Note: the PDK is modified. The flow below ran on ASAP7 with modified .lib files, in which the cells' delays, pin capacitances and power were randomly rescaled. The results are therefore not those of the original ASAP7. The other PDK files (.lef, .gds, wire RC) are unchanged.

[config.mk]
export PLATFORM = asap7
export DESIGN_NAME = cpu_core
export DESIGN_NICKNAME = d
export VERILOG_FILES = /design/src/rtl/cpu_pkg.sv /design/src/rtl/cpu_alu.sv /design/src/rtl/cpu_core.sv
export SDC_FILE = /design/constraint.sdc
export NUM_CORES = 1
export LEC_CHECK = 0
export ABC_AREA = 1
export BUFFER_PORTS_ARGS = -buffer_cell BUFx4_ASAP7_75t_R
export CAP_MARGIN = 10
export CORE_MARGIN = 3
export CORE_UTILIZATION = 55
export CORNER = TC
export CTS_BUF_LIST = BUFx4_ASAP7_75t_R
export CTS_CLUSTER_DIAMETER = 8
export DETAILED_ROUTE_END_ITERATION = 7
export PLACE_DENSITY = 0.73
export SYNTH_ARGS = -nofsm -noshare
export SYNTH_HDL_FRONTEND = slang
export SYNTH_SLANG_ARGS = --single-unit
export TC_NLDM_LIB_FILES = /design/modified/asap7sc7p5t_AO_RVT_TT_nldm_211120.lib /design/modified/asap7sc7p5t_INVBUF_RVT_TT_nldm_220122.lib /design/modified/asap7sc7p5t_OA_RVT_TT_nldm_211120.lib /design/modified/asap7sc7p5t_SIMPLE_RVT_TT_nldm_211120.lib /design/modified/asap7sc7p5t_SEQ_RVT_TT_nldm_220123.lib
export TNS_END_PERCENT = 100
[constraint.sdc]
# times in ps, capacitances in fF
create_clock -name clock -period 1225 [get_ports clock]
set_clock_uncertainty 15 [all_clocks]
set_input_delay 61.25 -clock clock [delete_from_list [all_inputs] [get_ports clock]]
set_output_delay 61.25 -clock clock [all_outputs]
set_load 0.5 [all_outputs]
[src/rtl/cpu_pkg.sv]
// cpu_pkg: shared definitions for the cpu_core slice.
//   - opcode_e / state_e enums
//   - instruction field slice constants
//   - flags_t and the branch-condition helper
//   - PROGRAM_ROM, the default 32-word program
package cpu_pkg;

  localparam int DATA_W = 16;

  // Instruction field positions.
  localparam int OPC_HI  = 15;
  localparam int OPC_LO  = 11;
  localparam int RD_HI   = 10;
  localparam int RD_LO   = 8;
  localparam int RS1_HI  = 7;
  localparam int RS1_LO  = 5;
  localparam int RS2_HI  = 4;
  localparam int RS2_LO  = 2;
  localparam int IMM8_HI = 7;
  localparam int IMM5_HI = 4;

  typedef enum logic [4:0] {
    OP_ADD  = 5'h00,
    OP_SUB  = 5'h01,
    OP_AND  = 5'h02,
    OP_OR   = 5'h03,
    OP_XOR  = 5'h04,
    OP_NAND = 5'h05,
    OP_NOR  = 5'h06,
    OP_XNOR = 5'h07,
    OP_NOT  = 5'h08,
    OP_NEG  = 5'h09,
    OP_INC  = 5'h0A,
    OP_DEC  = 5'h0B,
    OP_MUL  = 5'h0C,
    OP_LSL  = 5'h0D,
    OP_ASR  = 5'h0E,
    OP_LSR  = 5'h0F,
    OP_LDI  = 5'h10,
    OP_MOV  = 5'h11,
    OP_CMP  = 5'h12,
    OP_BEQ  = 5'h13,
    OP_BNE  = 5'h14,
    OP_BLT  = 5'h15,
    OP_BGE  = 5'h16,
    OP_BRA  = 5'h17,
    OP_LD   = 5'h18,
    OP_ST   = 5'h19,
    OP_NOP  = 5'h1A
  } opcode_e;

  typedef enum logic [1:0] {
    S_FETCH,
    S_DECODE,
    S_EXECUTE,
    S_WRITEBACK
  } state_e;

  typedef struct packed {
    logic z;
    logic n;
    logic c;
  } flags_t;

  // Branch decision; C holds the unsigned borrow of the last CMP.
  function automatic logic branch_taken(opcode_e op, flags_t f);
    case (op)
      OP_BEQ:  return f.z;
      OP_BNE:  return !f.z;
      OP_BLT:  return f.c;
      OP_BGE:  return !f.c;
      OP_BRA:  return 1'b1;
      default: return 1'b0;
    endcase
  endfunction

  // Instruction encoders used to build the ROM image.
  function automatic logic [15:0] enc_r(logic [4:0] op, logic [2:0] rd,
                                        logic [2:0] rs1, logic [2:0] rs2);
    return {op, rd, rs1, rs2, 2'b00};
  endfunction

  function automatic logic [15:0] enc_i(logic [4:0] op, logic [2:0] rd,
                                        logic [7:0] imm8);
    return {op, rd, imm8};
  endfunction

  function automatic logic [15:0] enc_b(logic [4:0] op, logic [4:0] imm5);
    return {op, 6'b000000, imm5};
  endfunction

  // Default program: loads, one pass over every ALU op into R7, a block of
  // branch tests whose fall-through paths write the poison value 1 into R7,
  // then a store/load round trip through DM[10]. Falls off 31 back to 0.
  localparam logic [15:0] PROGRAM_ROM [32] = '{
    enc_i(OP_LDI, 3'd2, 8'd5),      // 0  R2 = 5
    enc_i(OP_LDI, 3'd3, 8'd3),      // 1  R3 = 3
    enc_i(OP_LDI, 3'd4, 8'd8),      // 2  R4 = 8
    enc_i(OP_LDI, 3'd5, 8'd10),     // 3  R5 = 10
    enc_i(OP_LDI, 3'd6, 8'hA5),     // 4  R6 = 0x00A5
    enc_r(OP_ADD,  3'd7, 3'd2, 3'd3),
    enc_r(OP_SUB,  3'd7, 3'd2, 3'd3),
    enc_r(OP_AND,  3'd7, 3'd2, 3'd3),
    enc_r(OP_OR,   3'd7, 3'd2, 3'd3),
    enc_r(OP_XOR,  3'd7, 3'd2, 3'd3),
    enc_r(OP_NAND, 3'd7, 3'd2, 3'd3),
    enc_r(OP_NOR,  3'd7, 3'd2, 3'd3),
    enc_r(OP_XNOR, 3'd7, 3'd2, 3'd3),
    enc_r(OP_NOT,  3'd7, 3'd2, 3'd3),
    enc_r(OP_NEG,  3'd7, 3'd2, 3'd3),
    enc_r(OP_INC,  3'd7, 3'd2, 3'd3),
    enc_r(OP_DEC,  3'd7, 3'd2, 3'd3),
    enc_r(OP_MUL,  3'd7, 3'd2, 3'd3),
    enc_r(OP_LSL,  3'd7, 3'd6, 3'd4), // 18 R7 = 0xA500 (negative for ASR)
    enc_r(OP_ASR,  3'd7, 3'd7, 3'd3), // 19
    enc_r(OP_LSR,  3'd7, 3'd7, 3'd3), // 20
    enc_r(OP_CMP,  3'd0, 3'd3, 3'd2), // 21 3-5: Z=0, C=1
    enc_b(OP_BNE, 5'd24),           // 22 taken
    enc_i(OP_LDI, 3'd7, 8'd1),      // 23 poison
    enc_b(OP_BLT, 5'd26),           // 24 taken
    enc_i(OP_LDI, 3'd7, 8'd1),      // 25 poison
    enc_b(OP_BGE, 5'd23),           // 26 not taken
    enc_r(OP_CMP,  3'd0, 3'd2, 3'd2), // 27 5-5: Z=1, C=0
    enc_b(OP_BEQ, 5'd30),           // 28 taken
    enc_i(OP_LDI, 3'd7, 8'd1),      // 29 poison
    enc_r(OP_ST,   3'd0, 3'd5, 3'd4), // 30 DM[R5] = R4
    enc_r(OP_LD,   3'd7, 3'd5, 3'd0)  // 31 R7 = DM[R5]
  };

endpackage

[src/rtl/cpu_alu.sv]
// cpu_alu: combinational 16-bit ALU for opcodes 0x00-0x0F.
//   op : low four opcode bits
//   a  : rs1 operand
//   b  : rs2 operand (shifts use b[3:0])
//   y  : result, modulo 2^16
module cpu_alu
  import cpu_pkg::*;
(
  input  logic [3:0]        op,
  input  logic [DATA_W-1:0] a,
  input  logic [DATA_W-1:0] b,
  output logic [DATA_W-1:0] y
);

  logic signed [DATA_W-1:0] a_s;
  logic        [3:0]        shamt;

  assign a_s   = a;
  assign shamt = b[3:0];

  always_comb begin
    y = '0;
    case (op)
      4'h0: y = a + b;
      4'h1: y = a - b;
      4'h2: y = a & b;
      4'h3: y = a | b;
      4'h4: y = a ^ b;
      4'h5: y = ~(a & b);
      4'h6: y = ~(a | b);
      4'h7: y = ~(a ^ b);
      4'h8: y = ~a;
      4'h9: y = -a;
      4'hA: y = a + 16'd1;
      4'hB: y = a - 16'd1;
      4'hC: y = a * b;
      4'hD: y = a << shamt;
      4'hE: y = a_s >>> shamt;
      4'hF: y = a >> shamt;
      default: y = '0;
    endcase
  end

endmodule

[src/rtl/cpu_core.sv]
// cpu_core: multi-cycle 16-bit load/store CPU, one instruction per 4 clocks
// (FETCH, DECODE, EXECUTE, WRITEBACK). Program comes from cpu_pkg::PROGRAM_ROM.
//   clock     : rising-edge clock
//   reset     : asynchronous, active-low; clears PC, FSM, R0-R7, flags, read_data
//   read_data : last word read from data RAM by LD
//   r7_data   : current contents of R7
//   PC_out    : current program counter
module cpu_core
  import cpu_pkg::*;
#(
  parameter int PM_WORDS = 32,
  parameter int DM_WORDS = 32
) (
  input  logic        clock,
  input  logic        reset,
  output logic [15:0] read_data,
  output logic [15:0] r7_data,
  output logic [4:0]  PC_out
);

  localparam int PC_W  = $clog2(PM_WORDS);
  localparam int DM_AW = $clog2(DM_WORDS);

  state_e            state;
  logic [PC_W-1:0]   pc;
  logic [DATA_W-1:0] regs [8];
  flags_t            flags;

  logic [DATA_W-1:0] ir_p0;
  logic [DATA_W-1:0] opa_p1;
  logic [DATA_W-1:0] opb_p1;
  logic [DATA_W-1:0] alu_p2;
  logic [DATA_W-1:0] dm [DM_WORDS];

  opcode_e           opc;
  logic [2:0]        rd;
  logic [2:0]        rs1;
  logic [2:0]        rs2;
  logic [7:0]        imm8;
  logic [4:0]        imm5;
  logic              is_alu;
  logic [DATA_W-1:0] alu_y;
  logic [DATA_W:0]   cmp_diff;

  assign opc    = opcode_e'(ir_p0[OPC_HI:OPC_LO]);
  assign rd     = ir_p0[RD_HI:RD_LO];
  assign rs1    = ir_p0[RS1_HI:RS1_LO];
  assign rs2    = ir_p0[RS2_HI:RS2_LO];
  assign imm8   = ir_p0[IMM8_HI:0];
  assign imm5   = ir_p0[IMM5_HI:0];
  assign is_alu = ~ir_p0[OPC_HI];

  // Extra top bit captures the unsigned borrow of rs1 - rs2.
  assign cmp_diff = {1'b0, opa_p1} - {1'b0, opb_p1};

  cpu_alu u_alu (
    .op (ir_p0[OPC_LO+3:OPC_LO]),
    .a  (opa_p1),
    .b  (opb_p1),
    .y  (alu_y)
  );

  // Datapath registers and data RAM: no reset, only loaded in their stage.
  always_ff @(posedge clock) begin
    case (state)
      // FETCH -> instruction register
      S_FETCH: ir_p0 <= PROGRAM_ROM[pc];
      // DECODE -> operand registers
      S_DECODE: begin
        opa_p1 <= regs[rs1];
        opb_p1 <= regs[rs2];
      end
      // EXECUTE -> ALU result and store
      S_EXECUTE: begin
        alu_p2 <= alu_y;
        if (opc == OP_ST) dm[opa_p1[DM_AW-1:0]] <= opb_p1;
      end
      default: ;
    endcase
  end

  // Control FSM, program counter, flags, register file and read_data.
  always_ff @(posedge clock or negedge reset) begin
    if (!reset) begin
      state     <= S_FETCH;
      pc        <= '0;
      flags     <= '0;
      read_data <= '0;
      for (int i = 0; i < 8; i++) regs[i] <= '0;
    end else begin
      case (state)
        S_FETCH: begin
          pc    <= pc + 1'b1;
          state <= S_DECODE;
        end
        S_DECODE: begin
          state <= S_EXECUTE;
        end
        S_EXECUTE: begin
          if (opc == OP_CMP) begin
            flags.z <= (cmp_diff[DATA_W-1:0] == '0);
            flags.n <= cmp_diff[DATA_W-1];
            flags.c <= cmp_diff[DATA_W];
          end
          if (branch_taken(opc, flags)) pc <= imm5;
          if (opc == OP_LD) read_data <= dm[opa_p1[DM_AW-1:0]];
          state <= S_WRITEBACK;
        end
        S_WRITEBACK: begin
          if (is_alu) begin
            regs[rd] <= alu_p2;
          end else begin
            case (opc)
              OP_LDI:  regs[rd] <= {8'h00, imm8};
              OP_MOV:  regs[rd] <= opa_p1;
              OP_LD:   regs[rd] <= read_data;
              default: ;
            endcase
          end
          state <= S_FETCH;
        end
        default: state <= S_FETCH;
      endcase
    end
  end

  assign r7_data = regs[7];
  assign PC_out  = pc;

endmodule

[asap7_excerpts/config.mk]
# Some lines of asap7/config.mk
# The design's config.mk overrides what is set with ?=.
export DONT_USE_CELLS          = *x1p*_ASAP7* *xp*_ASAP7*
export DONT_USE_CELLS          += SDF* ICG*
export IO_PLACER_H             ?= M4
export IO_PLACER_V             ?= M5
export MIN_ROUTING_LAYER       ?= M2
export MIN_CLK_ROUTING_LAYER   ?= M4
export MAX_ROUTING_LAYER       ?= M7
[asap7_excerpts/tech.lef]
# Some lines of asap7/lef/asap7_tech_1x_201209.lef
LAYER M2
  TYPE ROUTING ;
  DIRECTION HORIZONTAL ;
  WIDTH 0.018 ;
  PITCH 0.045 0.036 ;
END M2
LAYER M3
  TYPE ROUTING ;
  DIRECTION VERTICAL ;
  PITCH 0.036 ;
  WIDTH 0.018 ;
END M3
LAYER M4
  TYPE ROUTING ;
  DIRECTION HORIZONTAL ;
  PITCH 0.048 ;
  WIDTH 0.024 ;
END M4
LAYER M5
  TYPE ROUTING ;
  DIRECTION VERTICAL ;
  PITCH 0.048 ;
  WIDTH 0.024 ;
END M5
LAYER M6
  TYPE ROUTING ;
  DIRECTION HORIZONTAL ;
  PITCH 0.064 ;
  WIDTH 0.032 ;
END M6
LAYER M7
  TYPE ROUTING ;
  DIRECTION VERTICAL ;
  PITCH 0.064 ;
  WIDTH 0.032 ;
  TYPE ROUTING ;
  DIRECTION VERTICAL ;
END M7
# Some lines of asap7/lef/asap7sc7p5t_28_R_1x_220121a.lef
SITE asap7sc7p5t
  CLASS CORE ;
  SIZE 0.054 BY 0.270 ;
END asap7sc7p5t
[asap7_excerpts/setRC.tcl]
# Some lines of asap7/setRC.tcl
# Resistance in kohm and capacitance in fF, per um of wire. Final timing uses extracted values instead.
set_layer_rc -layer M2 -resistance 4.62311E-02 -capacitance 1.84542E-01
set_layer_rc -layer M3 -resistance 3.63251E-02 -capacitance 1.53955E-01
set_layer_rc -layer M4 -resistance 2.03083E-02 -capacitance 1.89434E-01
set_layer_rc -layer M5 -resistance 1.93005E-02 -capacitance 1.71593E-01
set_layer_rc -layer M6 -resistance 1.18619E-02 -capacitance 1.76146E-01
set_layer_rc -layer M7 -resistance 1.25311E-02 -capacitance 1.47030E-01
set_wire_rc -signal -resistance 3.23151E-02 -capacitance 1.73323E-01
set_wire_rc -clock -resistance 5.13971E-02 -capacitance 1.44549E-01
[asap7_excerpts/modified/cells.lib]
/* Modified .lib (not the original ASAP7 values) */
/* An excerpt, not the whole library; the values are the modified ones that the flow read. Cells:
   for some kinds of gate, the type with the most total area after synthesis of the first run. It
   also covers part of the worst setup path after synthesis of the first run. Some of that path's
   arcs have their delay table, with only the index points near the path's slews and loads. Of an
   arc's conditions, only those that set its delay on the path are kept. Further tables are
   examples, with their first few index points only. All files have the units and conditions of the
   first. Other cells, attributes and tables are omitted. */
/* /design/modified/asap7sc7p5t_AO_RVT_TT_nldm_211120.lib (modified) */
library (asap7sc7p5t_AO_RVT_TT_nldm_211120) {
  delay_model : table_lookup;
  capacitive_load_unit (1,ff);
  leakage_power_unit : "1pW";
  time_unit : "1ps";
  voltage_unit : "1V";
  nom_voltage : 0.7;
  lu_table_template (delay_template_7x7_x1) {
    variable_1 : input_net_transition;
    variable_2 : total_output_net_capacitance;
  }
  power_lut_template (power_template_7x7_x1) {
    variable_1 : input_transition_time;
    variable_2 : total_output_net_capacitance;
  }
  cell (AO21x1_ASAP7_75t_R) {
    area : 0.08748;
    leakage_power () {
      value : 70.3731;
    }
    pin (Y) {
      direction : output;
      function : "(A1 * A2) + (B)";
      max_capacitance : 46.08;
      internal_power () {
        related_pin : "B";
        when : "(!A1 * !A2)";
        rise_power (power_template_7x7_x1) {
          index_1 ("5, 10, 20");
          index_2 ("0.72, 1.44, 2.88");
          values ( \
            "0.161715, 0.168202, 0.173512", \
            "0.155059, 0.161179, 0.166685", \
            "0.148538, 0.153696, 0.160643" \
          );
        }
      }
    }
    pin (A1) {
      direction : input;
      capacitance : 0.511543;
      rise_capacitance : 0.511543;
      fall_capacitance : 0.503681;
    }
    pin (A2) {
      direction : input;
      capacitance : 0.524418;
      rise_capacitance : 0.524418;
      fall_capacitance : 0.524041;
    }
    pin (B) {
      direction : input;
      capacitance : 0.525078;
      rise_capacitance : 0.519349;
      fall_capacitance : 0.525078;
    }
  }
  cell (AOI22x1_ASAP7_75t_R) {
    area : 0.1458;
    pin (Y) {
      direction : output;
      function : "(!A1 * !B1) + (!A1 * !B2) + (!A2 * !B1) + (!A2 * !B2)";
      max_capacitance : 46.08;
      timing () {
        related_pin : "A1";
        timing_sense : negative_unate;
        timing_type : combinational;
        when : "(A2 * !B1 * B2)";
        cell_rise (delay_template_7x7_x1) {
          index_1 ("10, 20");
          index_2 ("0.72, 1.44");
          values ( \
            "10.5043, 12.698", \
            "13.0787, 15.288" \
          );
        }
      }
    }
    pin (A1) {
      direction : input;
      capacitance : 0.98555;
      rise_capacitance : 0.98555;
      fall_capacitance : 0.969395;
    }
    pin (A2) {
      direction : input;
      capacitance : 1.10903;
      rise_capacitance : 1.10898;
      fall_capacitance : 1.10903;
    }
    pin (B1) {
      direction : input;
      capacitance : 0.899259;
      rise_capacitance : 0.899259;
      fall_capacitance : 0.898391;
    }
    pin (B2) {
      direction : input;
      capacitance : 1.03164;
      rise_capacitance : 1.01875;
      fall_capacitance : 1.03164;
    }
  }
}
/* /design/modified/asap7sc7p5t_INVBUF_RVT_TT_nldm_220122.lib (modified) */
library (asap7sc7p5t_INVBUF_RVT_TT_nldm_211120) {
  lu_table_template (delay_template_7x7_x1) {
    variable_1 : input_net_transition;
    variable_2 : total_output_net_capacitance;
  }
  cell (BUFx2_ASAP7_75t_R) {
    area : 0.0729;
    leakage_power () {
      value : 57.2989;
    }
    pin (Y) {
      direction : output;
      function : "A";
      max_capacitance : 92.16;
      timing () {
        related_pin : "A";
        timing_sense : positive_unate;
        timing_type : combinational;
        cell_rise (delay_template_7x7_x1) {
          index_1 ("10, 20, 40, 80");
          index_2 ("1.44, 2.88, 5.76, 11.52");
          values ( \
            "11.1735, 13.1117, 16.7447, 23.5342", \
            "13.1025, 15.0538, 18.6057, 25.3935", \
            "16.3012, 18.3136, 21.9025, 28.7194", \
            "20.6355, 22.7079, 26.3228, 33.1763" \
          );
        }
      }
    }
    pin (A) {
      direction : input;
      capacitance : 0.427423;
      rise_capacitance : 0.427423;
      fall_capacitance : 0.427384;
    }
  }
  cell (INVx1_ASAP7_75t_R) {
    area : 0.04374;
    leakage_power () {
      value : 21.4867;
    }
    pin (Y) {
      direction : output;
      function : "!A";
      max_capacitance : 46.08;
      timing () {
        related_pin : "A";
        timing_sense : negative_unate;
        timing_type : combinational;
        cell_rise (delay_template_7x7_x1) {
          index_1 ("10, 20, 40");
          index_2 ("0.72, 1.44");
          values ( \
            "5.91556, 7.89881", \
            "7.88338, 10.3826", \
            "10.6691, 14.075" \
          );
        }
      }
    }
    pin (A) {
      direction : input;
      capacitance : 0.471145;
      rise_capacitance : 0.471145;
      fall_capacitance : 0.470932;
    }
  }
}
/* /design/modified/asap7sc7p5t_OA_RVT_TT_nldm_211120.lib (modified) */
library (asap7sc7p5t_OA_RVT_TT_nldm_211120) {
  lu_table_template (delay_template_7x7_x1) {
    variable_1 : input_net_transition;
    variable_2 : total_output_net_capacitance;
  }
  cell (OA21x2_ASAP7_75t_R) {
    area : 0.10206;
    leakage_power () {
      value : 90.6892;
    }
    pin (Y) {
      direction : output;
      function : "(A1 * B) + (A2 * B)";
      max_capacitance : 92.16;
    }
    pin (A1) {
      direction : input;
      capacitance : 0.404919;
      rise_capacitance : 0.399416;
      fall_capacitance : 0.404919;
    }
    pin (A2) {
      direction : input;
      capacitance : 0.42697;
      rise_capacitance : 0.426265;
      fall_capacitance : 0.42697;
    }
    pin (B) {
      direction : input;
      capacitance : 0.418037;
      rise_capacitance : 0.418037;
      fall_capacitance : 0.412531;
    }
  }
  cell (OAI21x1_ASAP7_75t_R) {
    area : 0.11664;
    pin (Y) {
      direction : output;
      function : "(!A1 * !A2) + (!B)";
      max_capacitance : 46.08;
      timing () {
        related_pin : "B";
        timing_sense : negative_unate;
        timing_type : combinational;
        when : "(!A1 * A2)";
        cell_fall (delay_template_7x7_x1) {
          index_1 ("5, 10");
          index_2 ("0.72, 1.44, 2.88");
          values ( \
            "8.14517, 10.291, 14.4261", \
            "9.71726, 11.7637, 15.9408" \
          );
        }
      }
    }
    pin (A1) {
      direction : input;
      capacitance : 0.812052;
      rise_capacitance : 0.812052;
      fall_capacitance : 0.800847;
    }
    pin (A2) {
      direction : input;
      capacitance : 0.695323;
      rise_capacitance : 0.695323;
      fall_capacitance : 0.695268;
    }
    pin (B) {
      direction : input;
      capacitance : 0.913004;
      rise_capacitance : 0.911442;
      fall_capacitance : 0.913004;
    }
  }
}
/* /design/modified/asap7sc7p5t_SIMPLE_RVT_TT_nldm_211120.lib (modified) */
library (asap7sc7p5t_SIMPLE_RVT_TT_nldm_211120) {
  lu_table_template (delay_template_7x7_x1) {
    variable_1 : input_net_transition;
    variable_2 : total_output_net_capacitance;
  }
  power_lut_template (power_template_7x7_x1) {
    variable_1 : input_transition_time;
    variable_2 : total_output_net_capacitance;
  }
  cell (AND3x1_ASAP7_75t_R) {
    area : 0.08748;
    leakage_power () {
      value : 41.3116;
    }
    pin (Y) {
      direction : output;
      function : "(A * B * C)";
      max_capacitance : 46.08;
    }
    pin (A) {
      direction : input;
      capacitance : 0.412828;
      rise_capacitance : 0.412371;
      fall_capacitance : 0.412828;
    }
    pin (B) {
      direction : input;
      capacitance : 0.387111;
      rise_capacitance : 0.387111;
      fall_capacitance : 0.378771;
    }
    pin (C) {
      direction : input;
      capacitance : 0.386603;
      rise_capacitance : 0.386603;
      fall_capacitance : 0.377494;
    }
  }
  cell (AND4x1_ASAP7_75t_R) {
    area : 0.10206;
    pin (Y) {
      direction : output;
      function : "(A * B * C * D)";
      max_capacitance : 46.08;
      timing () {
        related_pin : "A";
        timing_sense : positive_unate;
        timing_type : combinational;
        cell_rise (delay_template_7x7_x1) {
          index_1 ("5, 10, 20");
          index_2 ("0.72, 1.44, 2.88");
          values ( \
            "17.6989, 20.471, 25.1622", \
            "18.4574, 21.2533, 25.9099", \
            "20.2136, 22.9828, 27.658" \
          );
        }
      }
    }
    pin (A) {
      direction : input;
      capacitance : 0.416234;
      rise_capacitance : 0.415424;
      fall_capacitance : 0.416234;
    }
    pin (B) {
      direction : input;
      capacitance : 0.386765;
      rise_capacitance : 0.386765;
      fall_capacitance : 0.378818;
    }
    pin (C) {
      direction : input;
      capacitance : 0.384513;
      rise_capacitance : 0.384513;
      fall_capacitance : 0.375263;
    }
    pin (D) {
      direction : input;
      capacitance : 0.397445;
      rise_capacitance : 0.397445;
      fall_capacitance : 0.388361;
    }
  }
  cell (FAx1_ASAP7_75t_R) {
    area : 0.20412;
    leakage_power () {
      value : 82.7537;
    }
    pin (CON) {
      direction : output;
      function : "(!A * !B) + (!A * !CI) + (!B * !CI)";
      max_capacitance : 46.08;
      timing () {
        related_pin : "B";
        timing_sense : negative_unate;
        timing_type : combinational;
        when : "(!A * CI)";
        cell_rise (delay_template_7x7_x1) {
          index_1 ("10, 20");
          index_2 ("1.44, 2.88, 5.76");
          values ( \
            "17.8332, 25.1425, 39.528", \
            "19.8772, 27.1908, 41.649" \
          );
        }
      }
    }
    pin (SN) {
      direction : output;
      function : "(A * B * !CI) + (A * !B * CI) + (!A * B * CI) + (!A * !B * !CI)";
      max_capacitance : 46.08;
    }
    pin (A) {
      direction : input;
      capacitance : 1.31541;
      rise_capacitance : 1.31277;
      fall_capacitance : 1.31541;
    }
    pin (B) {
      direction : input;
      capacitance : 1.43763;
      rise_capacitance : 1.43702;
      fall_capacitance : 1.43763;
    }
    pin (CI) {
      direction : input;
      capacitance : 1.07601;
      rise_capacitance : 1.07446;
      fall_capacitance : 1.07601;
    }
  }
  cell (NAND2x1_ASAP7_75t_R) {
    area : 0.08748;
    leakage_power () {
      value : 45.6178;
    }
    pin (Y) {
      direction : output;
      function : "(!A) + (!B)";
      max_capacitance : 46.08;
      timing () {
        related_pin : "A";
        timing_sense : negative_unate;
        timing_type : combinational;
        cell_fall (delay_template_7x7_x1) {
          index_1 ("5, 10, 20");
          index_2 ("0.72, 1.44, 2.88");
          values ( \
            "6.283, 8.0519, 11.533", \
            "7.40236, 9.1901, 12.6907", \
            "8.93483, 11.0384, 14.7737" \
          );
        }
      }
    }
    pin (A) {
      direction : input;
      capacitance : 0.960478;
      rise_capacitance : 0.960478;
      fall_capacitance : 0.925352;
    }
    pin (B) {
      direction : input;
      capacitance : 0.960621;
      rise_capacitance : 0.959178;
      fall_capacitance : 0.960621;
    }
  }
  cell (NOR2x1_ASAP7_75t_R) {
    area : 0.08748;
    leakage_power () {
      value : 31.1839;
    }
    pin (Y) {
      direction : output;
      function : "(!A * !B)";
      max_capacitance : 46.08;
      timing () {
        related_pin : "A";
        timing_sense : negative_unate;
        timing_type : combinational;
        cell_fall (delay_template_7x7_x1) {
          index_1 ("20, 40");
          index_2 ("0.72, 1.44");
          values ( \
            "8.87965, 10.6774", \
            "11.771, 14.2934" \
          );
        }
      }
      internal_power () {
        related_pin : "B";
        rise_power (power_template_7x7_x1) {
          index_1 ("5, 10, 20");
          index_2 ("0.72, 1.44");
          values ( \
            "0.317033, 0.323246", \
            "0.306981, 0.316542", \
            "0.30008, 0.305174" \
          );
        }
      }
    }
    pin (A) {
      direction : input;
      capacitance : 0.781061;
      rise_capacitance : 0.75172;
      fall_capacitance : 0.781061;
    }
    pin (B) {
      direction : input;
      capacitance : 0.7934;
      rise_capacitance : 0.7934;
      fall_capacitance : 0.791474;
    }
  }
  cell (OR3x1_ASAP7_75t_R) {
    area : 0.08748;
    leakage_power () {
      value : 41.4903;
    }
    pin (Y) {
      direction : output;
      function : "(A) + (B) + (C)";
      max_capacitance : 46.08;
      timing () {
        related_pin : "A";
        timing_sense : positive_unate;
        timing_type : combinational;
        cell_rise (delay_template_7x7_x1) {
          index_1 ("5, 10");
          index_2 ("0.72, 1.44");
          values ( \
            "11.1759, 13.7466", \
            "12.5835, 15.1493" \
          );
        }
      }
    }
    pin (A) {
      direction : input;
      capacitance : 0.597424;
      rise_capacitance : 0.597424;
      fall_capacitance : 0.595306;
    }
    pin (B) {
      direction : input;
      capacitance : 0.558593;
      rise_capacitance : 0.54716;
      fall_capacitance : 0.558593;
    }
    pin (C) {
      direction : input;
      capacitance : 0.558881;
      rise_capacitance : 0.546383;
      fall_capacitance : 0.558881;
    }
  }
  cell (TIEHIx1_ASAP7_75t_R) {
    area : 0.04374;
    leakage_power () {
      value : 0.438416;
    }
    pin (H) {
      direction : output;
      function : "1";
    }
  }
  cell (XOR2x2_ASAP7_75t_R) {
    area : 0.16038;
    leakage_power () {
      value : 100.504;
    }
    pin (Y) {
      direction : output;
      function : "(A * !B) + (!A * B)";
      max_capacitance : 92.16;
      timing () {
        related_pin : "A";
        timing_sense : positive_unate;
        timing_type : combinational;
        when : "!B";
        cell_fall (delay_template_7x7_x1) {
          index_1 ("5, 10, 20, 40");
          index_2 ("1.44, 2.88, 5.76");
          values ( \
            "14.9203, 16.9885, 20.3565", \
            "15.7114, 17.777, 21.1457", \
            "17.5349, 19.5941, 22.9636", \
            "21.2548, 23.3153, 26.6936" \
          );
        }
      }
    }
    pin (A) {
      direction : input;
      capacitance : 0.920837;
      rise_capacitance : 0.839147;
      fall_capacitance : 0.920837;
    }
    pin (B) {
      direction : input;
      capacitance : 0.972031;
      rise_capacitance : 0.972031;
      fall_capacitance : 0.964337;
    }
  }
}
/* /design/modified/asap7sc7p5t_SEQ_RVT_TT_nldm_220123.lib (modified) */
library (asap7sc7p5t_SEQ_RVT_TT_nldm_220123) {
  lu_table_template (delay_template_7x7) {
    variable_1 : input_net_transition;
    variable_2 : total_output_net_capacitance;
  }
  power_lut_template (passive_power_template_7x1) {
    variable_1 : input_transition_time;
  }
  cell (DFFHQNx1_ASAP7_75t_R) {
    area : 0.2916;
    leakage_power () {
      value : 133.247;
    }
    pin (QN) {
      direction : output;
      function : "IQN";
      max_capacitance : 46.08;
      timing () {
        related_pin : "CLK";
        timing_sense : non_unate;
        timing_type : rising_edge;
        cell_rise (delay_template_7x7) {
          index_1 ("5, 10");
          index_2 ("2.88, 5.76");
          values ( \
            "41.1895, 50.3717", \
            "42.3852, 51.5662" \
          );
        }
      }
    }
    pin (CLK) {
      direction : input;
      capacitance : 0.417768;
      rise_capacitance : 0.417531;
      fall_capacitance : 0.417768;
      internal_power () {
        when : "(!D * !QN)";
        fall_power (passive_power_template_7x1) {
          index_1 ("5, 10");
          values ( \
            "0.648436, 0.644558" \
          );
        }
      }
    }
    pin (D) {
      direction : input;
      capacitance : 0.491763;
      rise_capacitance : 0.491763;
      fall_capacitance : 0.489021;
    }
    ff (IQN,IQNN) {
      clocked_on : "CLK";
      next_state : "!D";
    }
  }
}
Results with the modified .lib:
Use of the excerpt's cells after synthesis of the first run
{ "synth_cells_by_type": {"columns": ["cell_type", "n", "area_um2"], "rows": [
  ["DFFHQNx1", 576, 167.962],
  ["AO21x1", 872, 76.283],
  ["NOR2x1", 640, 55.987],
  ["AND3x1", 553, 48.376],
  ["INVx1", 975, 42.646],
  ["BUFx2", 474, 34.555],
  ["OA21x2", 244, 24.903],
  ["XOR2x2", 110, 17.642],
  ["FAx1", 76, 15.513],
  ["AOI22x1", 71, 10.352],
  ["NAND2x1", 77, 6.736],
  ["OR3x1", 72, 6.299],
  ["OAI21x1", 22, 2.566],
  ["AND4x1", 8, 0.816],
  ["TIEHIx1", 1, 0.044],
  ["other types (32)", 892, 153.834],
  ["all cells", 5663, 664.513]
]} }

Worst setup path after synthesis of the first run, arc by arc
No wires, ideal clock.
{ "synth_path_start": {"kind": "register to register", "launch_clk_at_ps": 0.0} }
{ "synth_path_arcs": {"columns": ["cell_type", "pins", "edges", "input_slew_ps", "fanout", "output_load_fF", "arc_delay_ps", "out_arrival_ps"], "rows": [
  ["DFFHQNx1", "CLK to QN", "rise to rise", 0.0, 5, 4.38, 44.8, 44.8],
  ["BUFx2", "A to Y", "rise to rise", 34.1, 10, 5.98, 21.2, 66.0],
  ["BUFx2", "A to Y", "rise to rise", 17.8, 10, 5.28, 17.6, 83.6],
  ["BUFx2", "A to Y", "rise to rise", 15.9, 10, 4.68, 16.5, 100.1],
  ["BUFx2", "A to Y", "rise to rise", 14.4, 10, 7.52, 19.6, 119.7],
  ["NOR2x1", "A to Y", "rise to fall", 21.5, 1, 1.44, 10.9, 130.6],
  ["FAx1", "B to CON", "fall to rise", 11.5, 2, 1.72, 19.6, 150.2],
  ["FAx1", "CON to SN", "rise to fall", 32.1, 1, 0.47, 9.7, 159.9],
  ["INVx1", "A to Y", "fall to rise", 13.9, 2, 1.31, 8.5, 168.3],
  ["AND2x2", "A to Y", "rise to rise", 10.5, 2, 1.31, 13.8, 182.2],
  ["AND2x2", "A to Y", "rise to rise", 7.6, 1, 1.44, 13.6, 195.7],
  ["FAx1", "B to SN", "rise to rise", 7.9, 1, 0.47, 19.5, 215.2],
  ["[... 9 more ...]", null, null, null, null, null, null, null],
  ["NAND2x1", "A to Y", "rise to fall", 12.6, 2, 1.44, 9.7, 359.9],
  ["AOI22x1", "A1 to Y", "fall to rise", 11.4, 2, 1.36, 12.8, 372.7],
  ["AND4x1", "A to Y", "rise to rise", 19.4, 1, 0.79, 20.4, 393.1],
  ["NOR2x1", "B to Y", "rise to fall", 10.3, 2, 1.26, 7.2, 400.3],
  ["NOR2x1", "B to Y", "fall to rise", 9.2, 2, 1.56, 8.4, 408.7],
  ["OAI22x1", "A1 to Y", "rise to fall", 11.9, 1, 0.92, 11.9, 420.6],
  ["XOR2x2", "A to Y", "fall to fall", 19.3, 1, 0.96, 16.7, 437.3],
  ["NAND2x1", "B to Y", "fall to rise", 5.9, 1, 0.41, 6.2, 443.5],
  ["AND3x1", "A to Y", "rise to rise", 12.4, 1, 0.91, 16.7, 460.2],
  ["OAI21x1", "B to Y", "rise to fall", 9.7, 1, 1.04, 10.5, 470.7],
  ["AOI21x1", "B to Y", "fall to rise", 12.3, 1, 1.60, 12.5, 483.3],
  ["NOR2x2", "B to Y", "rise to fall", 16.8, 1, 0.49, 5.9, 489.2]
]} }
{ "synth_capture": {"arrival_time_ps": 489.2, "t_required_ps": 1206.7, "path_slack_ps": 717.6} }

Results with the modified .lib:
==> run metrics, run 1 <==
status=finished clean; vias per cell=8.55; largest net degree at the start of global routing=117; M2 Usage GRT=about 28%; Avg Cell Area, Syn=between 0.1 and 0.15 µm²; combinational power share=0.4%; most frequent cells in the layout=979 x INVx1, 872 x AO21x1, 640 x NOR2x1; Least-Margin Pin Slew=230 ps; worst setup path class=reg -> reg; Fillers=6255; Chip Width=40.8 µm; Synth Instances=5663; post-placement cell area=652 µm²; Iter 0 DRT Violations=1273; fin. max-slew vios=0; DR WL/cell=~3.0 µm; Int Power=1.22 mW; max incr delay on CP=91 ps; Final Cell Area=676 µm²; relative slew slack=28.1%; Tot GR Track Use=12.4%; clock-pin slew on the worst setup and hold paths=10 ps; DRC Markers=0; #FFs+latches synth=729; commonest non-fill, non-tap cell in the layout=INVx1; clock network power share=49.5%; DP HPWL=11.1 mm; synthesized area=about 660 µm²; period utilisation layout=46.5%; RSZ-0062 raised after global routing=false; number of global-route vias before repair=43509; grt M4 use=3.57%; share of cells above drive strength 1=14.9%; WP data required=1271 ps; global route overflow=0; Worst R2R Setup Slack=656 ps; global-route wire length before repair=between 20 and 30 mm; area added between synthesis and finish=1.66%; Root Buffer=BUFx4; post-cts sizing count=0; NetSw=253 µW; first-pass detailed-route iteration total=5; routability cong.=0.633; antenna-violating nets left=0; clock sinks=~730; # nets final=5632; clock buffer count from CTS=between 100 and 150; busiest layer in global routing=M2; Starting Density=55.8%; IO Count=39; Max Cap Violations=0; Final Setup Violations=0; most used cell, CP=NOR2x1; Skew-Pair Late Insertion Delay=68 ps; GR Layer Usage M3=~26%; top-area cell type share of the netlist area=25.3%; Fmax=between 1.5 and 2 GHz; Critical Path Fanout Max=23; critical path cell sequence=INVx1, AO32x1, FAx1, NOR2x1, FAx1, INVx1, FAx1, INVx1, FAx1, NOR2x1, NOR2x1, AOI22x1, AND4x1, NOR2x1, NOR2x1, OAI22x1, XOR2x2, NAND2x1, AND3x1, OAI21x1, AOI21x1, NOR2x2; Static Leak=336 nW; startpoint type of the worst setup path=flip-flop; crit path DAT=roughly 600 ps; register share of total power=50.1%; min Tclk post-route=569 ps; switch share=17.2%; final hold violation count=0; Total Wirelength=17.8 mm; DIE AREA=~0.0017 mm²; antenna cells=0; site row count=127; CP max-delay cell=DFFHQNx1; worst vdd ir=just under 1000 µV; HP Class=in -> async; YS warnings=1; CTS tree=done; CTS max path bufs=3; via count=50938; largest cells by area after synthesis=DFFHQNx1 25%, AO21x1 11%, DFFASRHQNx1 8.7%; Synth cell types=47; Die H=40.8 µm; IO Port Bufs=38; core area=0.00119 mm²; area leader, netlist=DFFHQNx1; final setup TNS=0 ps; post-synthesis sequential area ratio=34.0%; htree depth=4; pwr/cell area=approximately 2200 mW/mm²; CP endpoint kind=flip-flop
-- cells by family after synthesis --
group	count (synthesis)	synth area share [%]
AO/OA/AOI/OAI	1749	28.1
AND/OR/NAND/NOR	1504	20.5
buffers and inverters	1476	12.0
flip-flops	729	34.0
XOR/XNOR	121	2.92
adder cells (fa/ha/maj)	83	2.47
other	1	0.00658
-- area by class of cell --
cell class	instances	area, µm²	share of cell area (%)
clock buffer	216	22.0	3.26
clock inverter	20	1.91	0.283
inverter	987	43.5	6.44
multi-input combinational	3457	359	53.1
sequential	729	226	33.4
tap	318	9.27	1.37
tie	153	6.69	0.991
timing repair buffer	78	7.54	1.12
-- what timing repair did --
action / in CTS / in global routing
hold endpoints to repair: 2 / 0
setup buffers: 0 / 0
hold buffers: 1 / 0
-- worst paths after layout --
path / cells past startpoint / from / end
max: 22 / opa_p1[3] / alu_p2[14]
min: 2 / reset / r7_data[6]
max reg2reg: 22 / opa_p1[3] / alu_p2[14]
min reg2reg: 1 / alu_p2[0] / alu_p2[0]
max in group asynchronous: 3 / reset / read_data[4]
min in group clock: 1 / alu_p2[0] / alu_p2[0]
-- power by group through the flow --
stage	registers, mW	logic, mW	clock network [mW]
after floorplan	0.753	0.00317	0
after global placement	0.753	0.00607	0
after detailed placement	0.753	0.00608	0
after CTS	0.739	0.00616	0.725
after global routing	0.738	0.00694	0.754
final	0.739	0.00638	0.729
-- sequential cells by signal, indices dropped and copies added (netlist names) --
signal     count
alu_p2        16
regs         112
r7_data       16
read_data     16
ir_p0         16
flags          2
opa_p1        16
state          2
opb_p1        16
PC_out         5
dm           512
-- synthesized netlist by cell type, drive strengths merged --
library cell	number
NOR2	649
AOI21	131
OA21	244
DFFHQN	576
OR5	16
AOI22	71
OAI22	69
AO22	172
DFFASRHQN	153
XNOR2	11
MAJ	7
OA211	24
OA22	39
NOR3	27
INV	987
TIEHI	1
AO221	65
AND4	8
AO32	11
FA	76
XOR2	110
NAND2	81
OR3	72
AND3	553
AND2	69
OAI21	22
BUF	489
AND5	17
OR4	11
NAND3	1
AOI221	18
AO21	872
AOI211	11
-- stage by stage --
step	hold slack (ps)	std cells	setup WS, ps	power, mW	utilization (%)
after floorplan	19.4	5815	718	0.756	-
after global placement	21.1	5721	671	0.759	54.7
after detailed placement	21.4	5721	666	0.759	54.7
after CTS	7.21	5958	662	1.47	56.7
after global routing	3.94	5958	636	1.50	56.7
final	6.22	5958	656	1.47	56.7
-- metal layers --
layer  routed length (µm)  up-vias
M4                   2630      415
M7                      0        -
M6                      0        0
M1                      -    18190
M5                    499        2
M2                   5940    27801
M3                   8760     4530
-- worst max-delay path, delay by kind of cell, from the launching register on --
family,cells,cell delay [ps]
adders and majority gates,4,135
buffers and inverters,3,85
xor gates and xnor gates,1,17
AOI/OAI and AO/OA,5,92
DFF,1,91
and+or+nand+nor,9,111
Note: power is estimated with default switching activity, not from simulation.
==> inputs of run 2 (changes only) <==
Clock period 1225 ps to 550 ps, I/O delays scaled along.
Results with the modified .lib:
==> run 2 against run 1 <==
- non-clock buffer count is 64 higher
- critical path type unchanged
- final cell count is 1.2% higher
- sequential cell count is the same
==> run metrics, run 2 (synthesized netlist as in run 1, its figures left out) <==
Chip Width=40.8 µm; CP max-delay cell=DFFHQNx1; routability cong.=approximately 0.64; wire length on M3=8.70 mm; Final Setup Violations=0; worst setup path class=reg -> reg; most frequent cells in the layout=979 x INVx1, 872 x AO21x1, 640 x NOR2x1; area taken by multi-input logic gates=between 300 and 400 µm²; vias per cell=8.46; Static Leak=342 nW; clock buffer count from CTS=147; DR WL/cell=2.97 µm; Critical Path Fanout Max=9; Starting Density=55.8%; WP data required=602 ps; RSZ-0062 raised after global routing=false; via count=51034; relative slew slack=5.55%; CP endpoint kind=flip-flop; Iter 0 DRT Violations=1356; Die H=slightly above 40 µm; status=finished clean; final setup TNS=0 ps; max incr delay on CP=61 ps; crit path DAT=545 ps; first-pass detailed-route iteration total=6; Fillers=6240; HP Class=in -> async; IO Count=39; Worst R2R Setup Slack=57 ps; Final Cell Area=682 µm²; CTS Hold Bufs=8; Tot GR Track Use=12.5%; CTS tree=done; fin. max-slew vios=0; period utilisation layout=89.6%; IO Port Bufs=38; global-route wire length before repair=26.2 mm; core area=0.00119 mm²; wire length on M2=5.99 mm; Root Buffer=BUFx4; PnR Total Power=3.29 mW; Setup Fix Bufs, Post-CTS=0; final design utilization=57.3%; htree depth=4; area added between synthesis and finish=2.66%; startpoint type of the worst setup path=flip-flop; wire length on M4=2.63 mm; DRC Markers=0; max reg flops=512; pre-CTS worst setup slack=about 58 ps; clock sinks=729; Skew-Pair Late Insertion Delay=between 70 and 80 ps; pwr/cell area=4830 mW/mm²; final hold violation count=0; # nets final=5695; post-placement cell area=657 µm²; DIE AREA=0.00166 mm²; CTS max path bufs=3; share of cells above drive strength 1=16.0%; number of global-route vias before repair=43882; largest net degree at the start of global routing=between 100 and 150; DP HPWL=11.5 mm; Total Wirelength=approximately 18 mm; antenna-violating nets left=0; Least-Margin Pin Slew=302 ps; commonest non-fill, non-tap cell in the layout=INVx1; Max Cap Violations=0; Fmax=2.03 GHz; global route overflow=0; worst vdd ir=1870 µV; min Tclk post-route=493 ps; site row count=127; clock-pin slew on the worst setup and hold paths=10 ps; Final WS setup=57.2 ps; register area=~230 µm²; antenna cells=0
[run 2: cell types whose count changed in the layout (fill, tap and decap cells not counted), sizes merged]
cell and delta:
BUF +63, INV +8
[run 2: metal layers]
metal | vias to the layer above | GRT usage (%)
M6 | 2 | 0
M3 | 4283 | 25.4
M2 | 27967 | 28.6
M5 | 4 | 2.98
M7 | - | 0
M4 | 455 | 3.65
M1 | 18323 | -
[run 2: power breakdown]
part / switching (mW) / internal (mW)
Combinational: 0.0134 / 0.00193
Sequential: 0 / 1.64
Clock: 0.560 / 1.07
[run 2: layout make-up]
cell class | count | area share (%)
Sequential cell | 729 | 33.1
Tap cell | 318 | 1.36
Timing Repair Buffer | 142 | 2.00
Clock inverter | 28 | 0.368
Multi-Input combinational cell | 3457 | 52.6
Inverter | 987 | 6.38
Clock buffer | 215 | 3.22
Tie cell | 153 | 0.981
[run 2: worst max-delay path, delay by kind of cell (launching register included)]
| kind | cells | cell delay [ps] |
|---|---|---|
| buffers and inverters | 4 | 38 |
| AO/OA/AOI/OAI | 6 | 84 |
| XOR/XNOR | 2 | 38 |
| flip-flops | 1 | 61 |
| AND/OR/NAND/NOR | 11 | 149 |
| adder cells (fa/ha/maj) | 4 | 103 |
[run 2: stage by stage]
stage	cells	hold slack, ps
global placement	5778	21.5
global route	6029	10.9
finish	6029	17.1
floorplan	5815	-2.10
CTS	6029	6.93
detailed placement	5778	21.9
[run 2: path summary, 6_finish.rpt]
| path | cells after the start | end | start |
|---|---|---|---|
| hold reg to reg | 1 | alu_p2[0] | alu_p2[0] |
| min in group clock | 1 | alu_p2[0] | alu_p2[0] |
| setup / recovery | 27 | alu_p2[14] | opa_p1[2] |
| hold / removal | 8 | read_data[4] | reset |
| setup reg to reg | 27 | alu_p2[14] | opa_p1[2] |
| max in group asynchronous | 9 | read_data[11] | reset |
==> inputs of run 3 (changes only) <==
Settings changed: ABC_AREA 1 to 0.
Results with the modified .lib:
==> run 3 against run 2 <==
- the run now ends with slew limit unresolved
- global-route usage down 0.72 points
- area after synthesis up 7.8%
- synthesized cell count up 7.4%
- die area up 6.7%
- clock power down 5%
- critical path depth down 6
- routed wire length up 0.82%
==> run metrics, run 3 <==
crit path DAT=586 ps; most frequent cells in the layout=864 x NAND2x1, 738 x OA21x2, 571 x DFFHQNx1; top-area cell type share of the netlist area=between 20% and 30%; clock network power share=between 40% and 50%; DR WL/cell=3.05 µm; share of cells above drive strength 1=36.8%; WP data required=596 ps; Final Setup Violations=0; Synth Instances=6083; combinational power share=less than 1%; area added between synthesis and finish=-2.94%; startpoint type of the worst setup path=flip-flop; Tot GR Track Use=11.8%; area leader, netlist=DFFHQNx1; Die H=42.1 µm; violated checks=slew limit; pwr/cell area=4610 mW/mm²; DIE AREA=0.00177 mm²; final hold violation count=0; vias per cell=8.72; Fmax=1.85 GHz; largest net degree at the start of global routing=159; CTS tree=done; Synth cell types=44; switch share=17.3%; largest cells by area after synthesis=DFFHQNx1 23%, BUFx2 11%, NAND2x1 11%; # nets final=5574; most frequent cell after synthesis=BUFx2; register share of total power=~50%; worst vdd ir=2170 µV; CP endpoint kind=flip-flop; WHS=11.4 ps; global route overflow=0; clock buffer count from CTS=between 100 and 150; DP HPWL=11.7 mm; CTS max path bufs=3; commonest non-fill, non-tap cell in the layout=NAND2x1; DRC Markers=0; relative slew slack=-6.99%; most frequent cells after synthesis=1068 x BUFx2, 864 x NAND2x1, 738 x OA21x2, 576 x DFFHQNx1, 524 x INVx1; period utilisation layout=98.1%; htree depth=4; via count=51512; Int Power=2.65 mW; min Tclk post-route=540 ps; Starting Density=55.8%; Max Cap Violations=0; Static Leak=around 390 nW; Total Wirelength=roughly 18 mm; worst setup path class=reg -> reg; status=finished, violations left; YS warnings=1; post-synthesis sequential area ratio=about a third; antenna-violating nets left=0; Skew-Pair Late Insertion Delay=about 74 ps; final setup TNS=0 ps; CP Launch Point=opb_p1[2]; max reg flops=512; Iter 0 DRT Violations=1552; Crit Reg-Reg Startpoint=opb_p1[2]; IO Port Bufs=38; NetSw=approximately 560 µW; HP Class=in -> async; Root Buffer=BUFx4; Final Cell Area=696 µm²; Main synth FF type=DFFHQNx1; R2R cell count=21; number of global-route vias before repair=43845; Chip Width=~42 µm; Least-Margin Pin Slew=342 ps; clock-pin slew on the worst setup and hold paths=10 ps; first-pass detailed-route iteration total=5; RSZ-0062 raised after global routing=true; core area=0.00128 mm²; Critical Path Fanout Max=6; fin. max-slew vios=58; antenna cells=0; IO Count=39; routability cong.=0.643; global-route wire length before repair=26.2 mm; site row count=132; Avg Cell Area, Syn=0.118 µm²; post-placement cell area=between 600 and 700 µm²; FFs w/ async S/R, synth=21.0%; clock sinks=between 700 and 800; synthesized area=717 µm²; final design utilization=54.2%; #FFs+latches synth=729
[run 3: cell count changes after synthesis, moves of 142 or more]
cell | before | now
AO22x1 | 172 | 30
AO21x1 | 872 | 361
OA211x2 | 24 | 473
OA21x2 | 244 | 738
NAND2x1 | 77 | 864
BUFx2 | 474 | 1068
AND3x1 | 553 | 83
INVx1 | 975 | 524
OR3x1 | 72 | 240
NOR2x1 | 640 | 187
[run 3: cells by family after synthesis]
kind of cell	after synthesis	share of synthesized area (%)
DFF	729	31.5
and+or+nand+nor	1669	20.6
buffers and inverters	1602	14.2
other	1	0.00610
AOI/OAI and AO/OA	1822	27.5
adders and majority gates	114	2.86
xor gates and xnor gates	146	3.27
[run 3: critical path, cell delays in order, from the launching register on]
cell,delay [ps]
DFFHQNx2,49
BUFx3,17
OR2x2,20
FAx1,34
FAx1,33
BUFx3,13
XNOR2x2,16
XNOR2x2,20
XOR2x2,15
FAx1,41
INVx1,13
FAx1,16
MAJx2,19
MAJx2,19
MAJx2,17
MAJx2,21
MAJx2,17
OA211x2,30
OR4x1,36
AO21x1,20
AO21x1,16
OA211x2,33
[run 3: area by class of cell]
class / count / area, µm²
clock inverters: 27 / 2.32
flip-flops and latches: 729 / 226
fillers: 6652 / 588
repair buffers: 188 / 18.3
inverters: 525 / 23.0
tie cells: 153 / 6.69
multi-input cells: 3751 / 389
well taps: 331 / 9.65
clock buffers: 202 / 20.6
[run 3: power groups by stage]
stage	registers [mW]	logic, mW	clock network (mW)
floorplan	1.67	0.00681	0
global placement	1.67	0.0131	0
detailed placement	1.67	0.0131	0
CTS	1.64	0.0147	1.55
global route	1.64	0.0166	1.62
finish	1.64	0.0151	1.55
[run 3: what timing repair did]
item / 4_1_cts / 5_1_grt
hold buffers: 7 / 0
endpoints found under the setup margin: 3 / 2
endpoints found under the hold margin: 116 / 0
setup buffers: 8 / 5
pin swaps: 4 / 6
[run 3: final timing paths]
kind	slack (ps)	end
max	10	alu_p2[14]
min	11	read_data[8]
max reg2reg	10	alu_p2[14]
min reg2reg	21	alu_p2[7]
max in group asynchronous	424	read_data[15]
min in group clock	21	alu_p2[7]
[run 3: stage by stage]
step	std cells	worst slack [ps]	power, mW
floorplan	6235	-20.8	1.68
global placement	5656	-6.70	1.69
detailed placement	5656	-23.7	1.69
CTS	5900	2.24	3.21
global route	5906	-5.06	3.27
finish	5906	10.3	3.21
[run 3: metal layers]
metal,up-vias,wire length (µm),share of wire [%],global-route usage (%)
M4,512,3210,18,5.37
M7,-,0,0,0
M2,28222,6170,34,28.0
M6,0,7,0.039,0
M3,4418,8080,45,21.7
M5,10,561,3.1,2.64
M1,18350,-,-,-
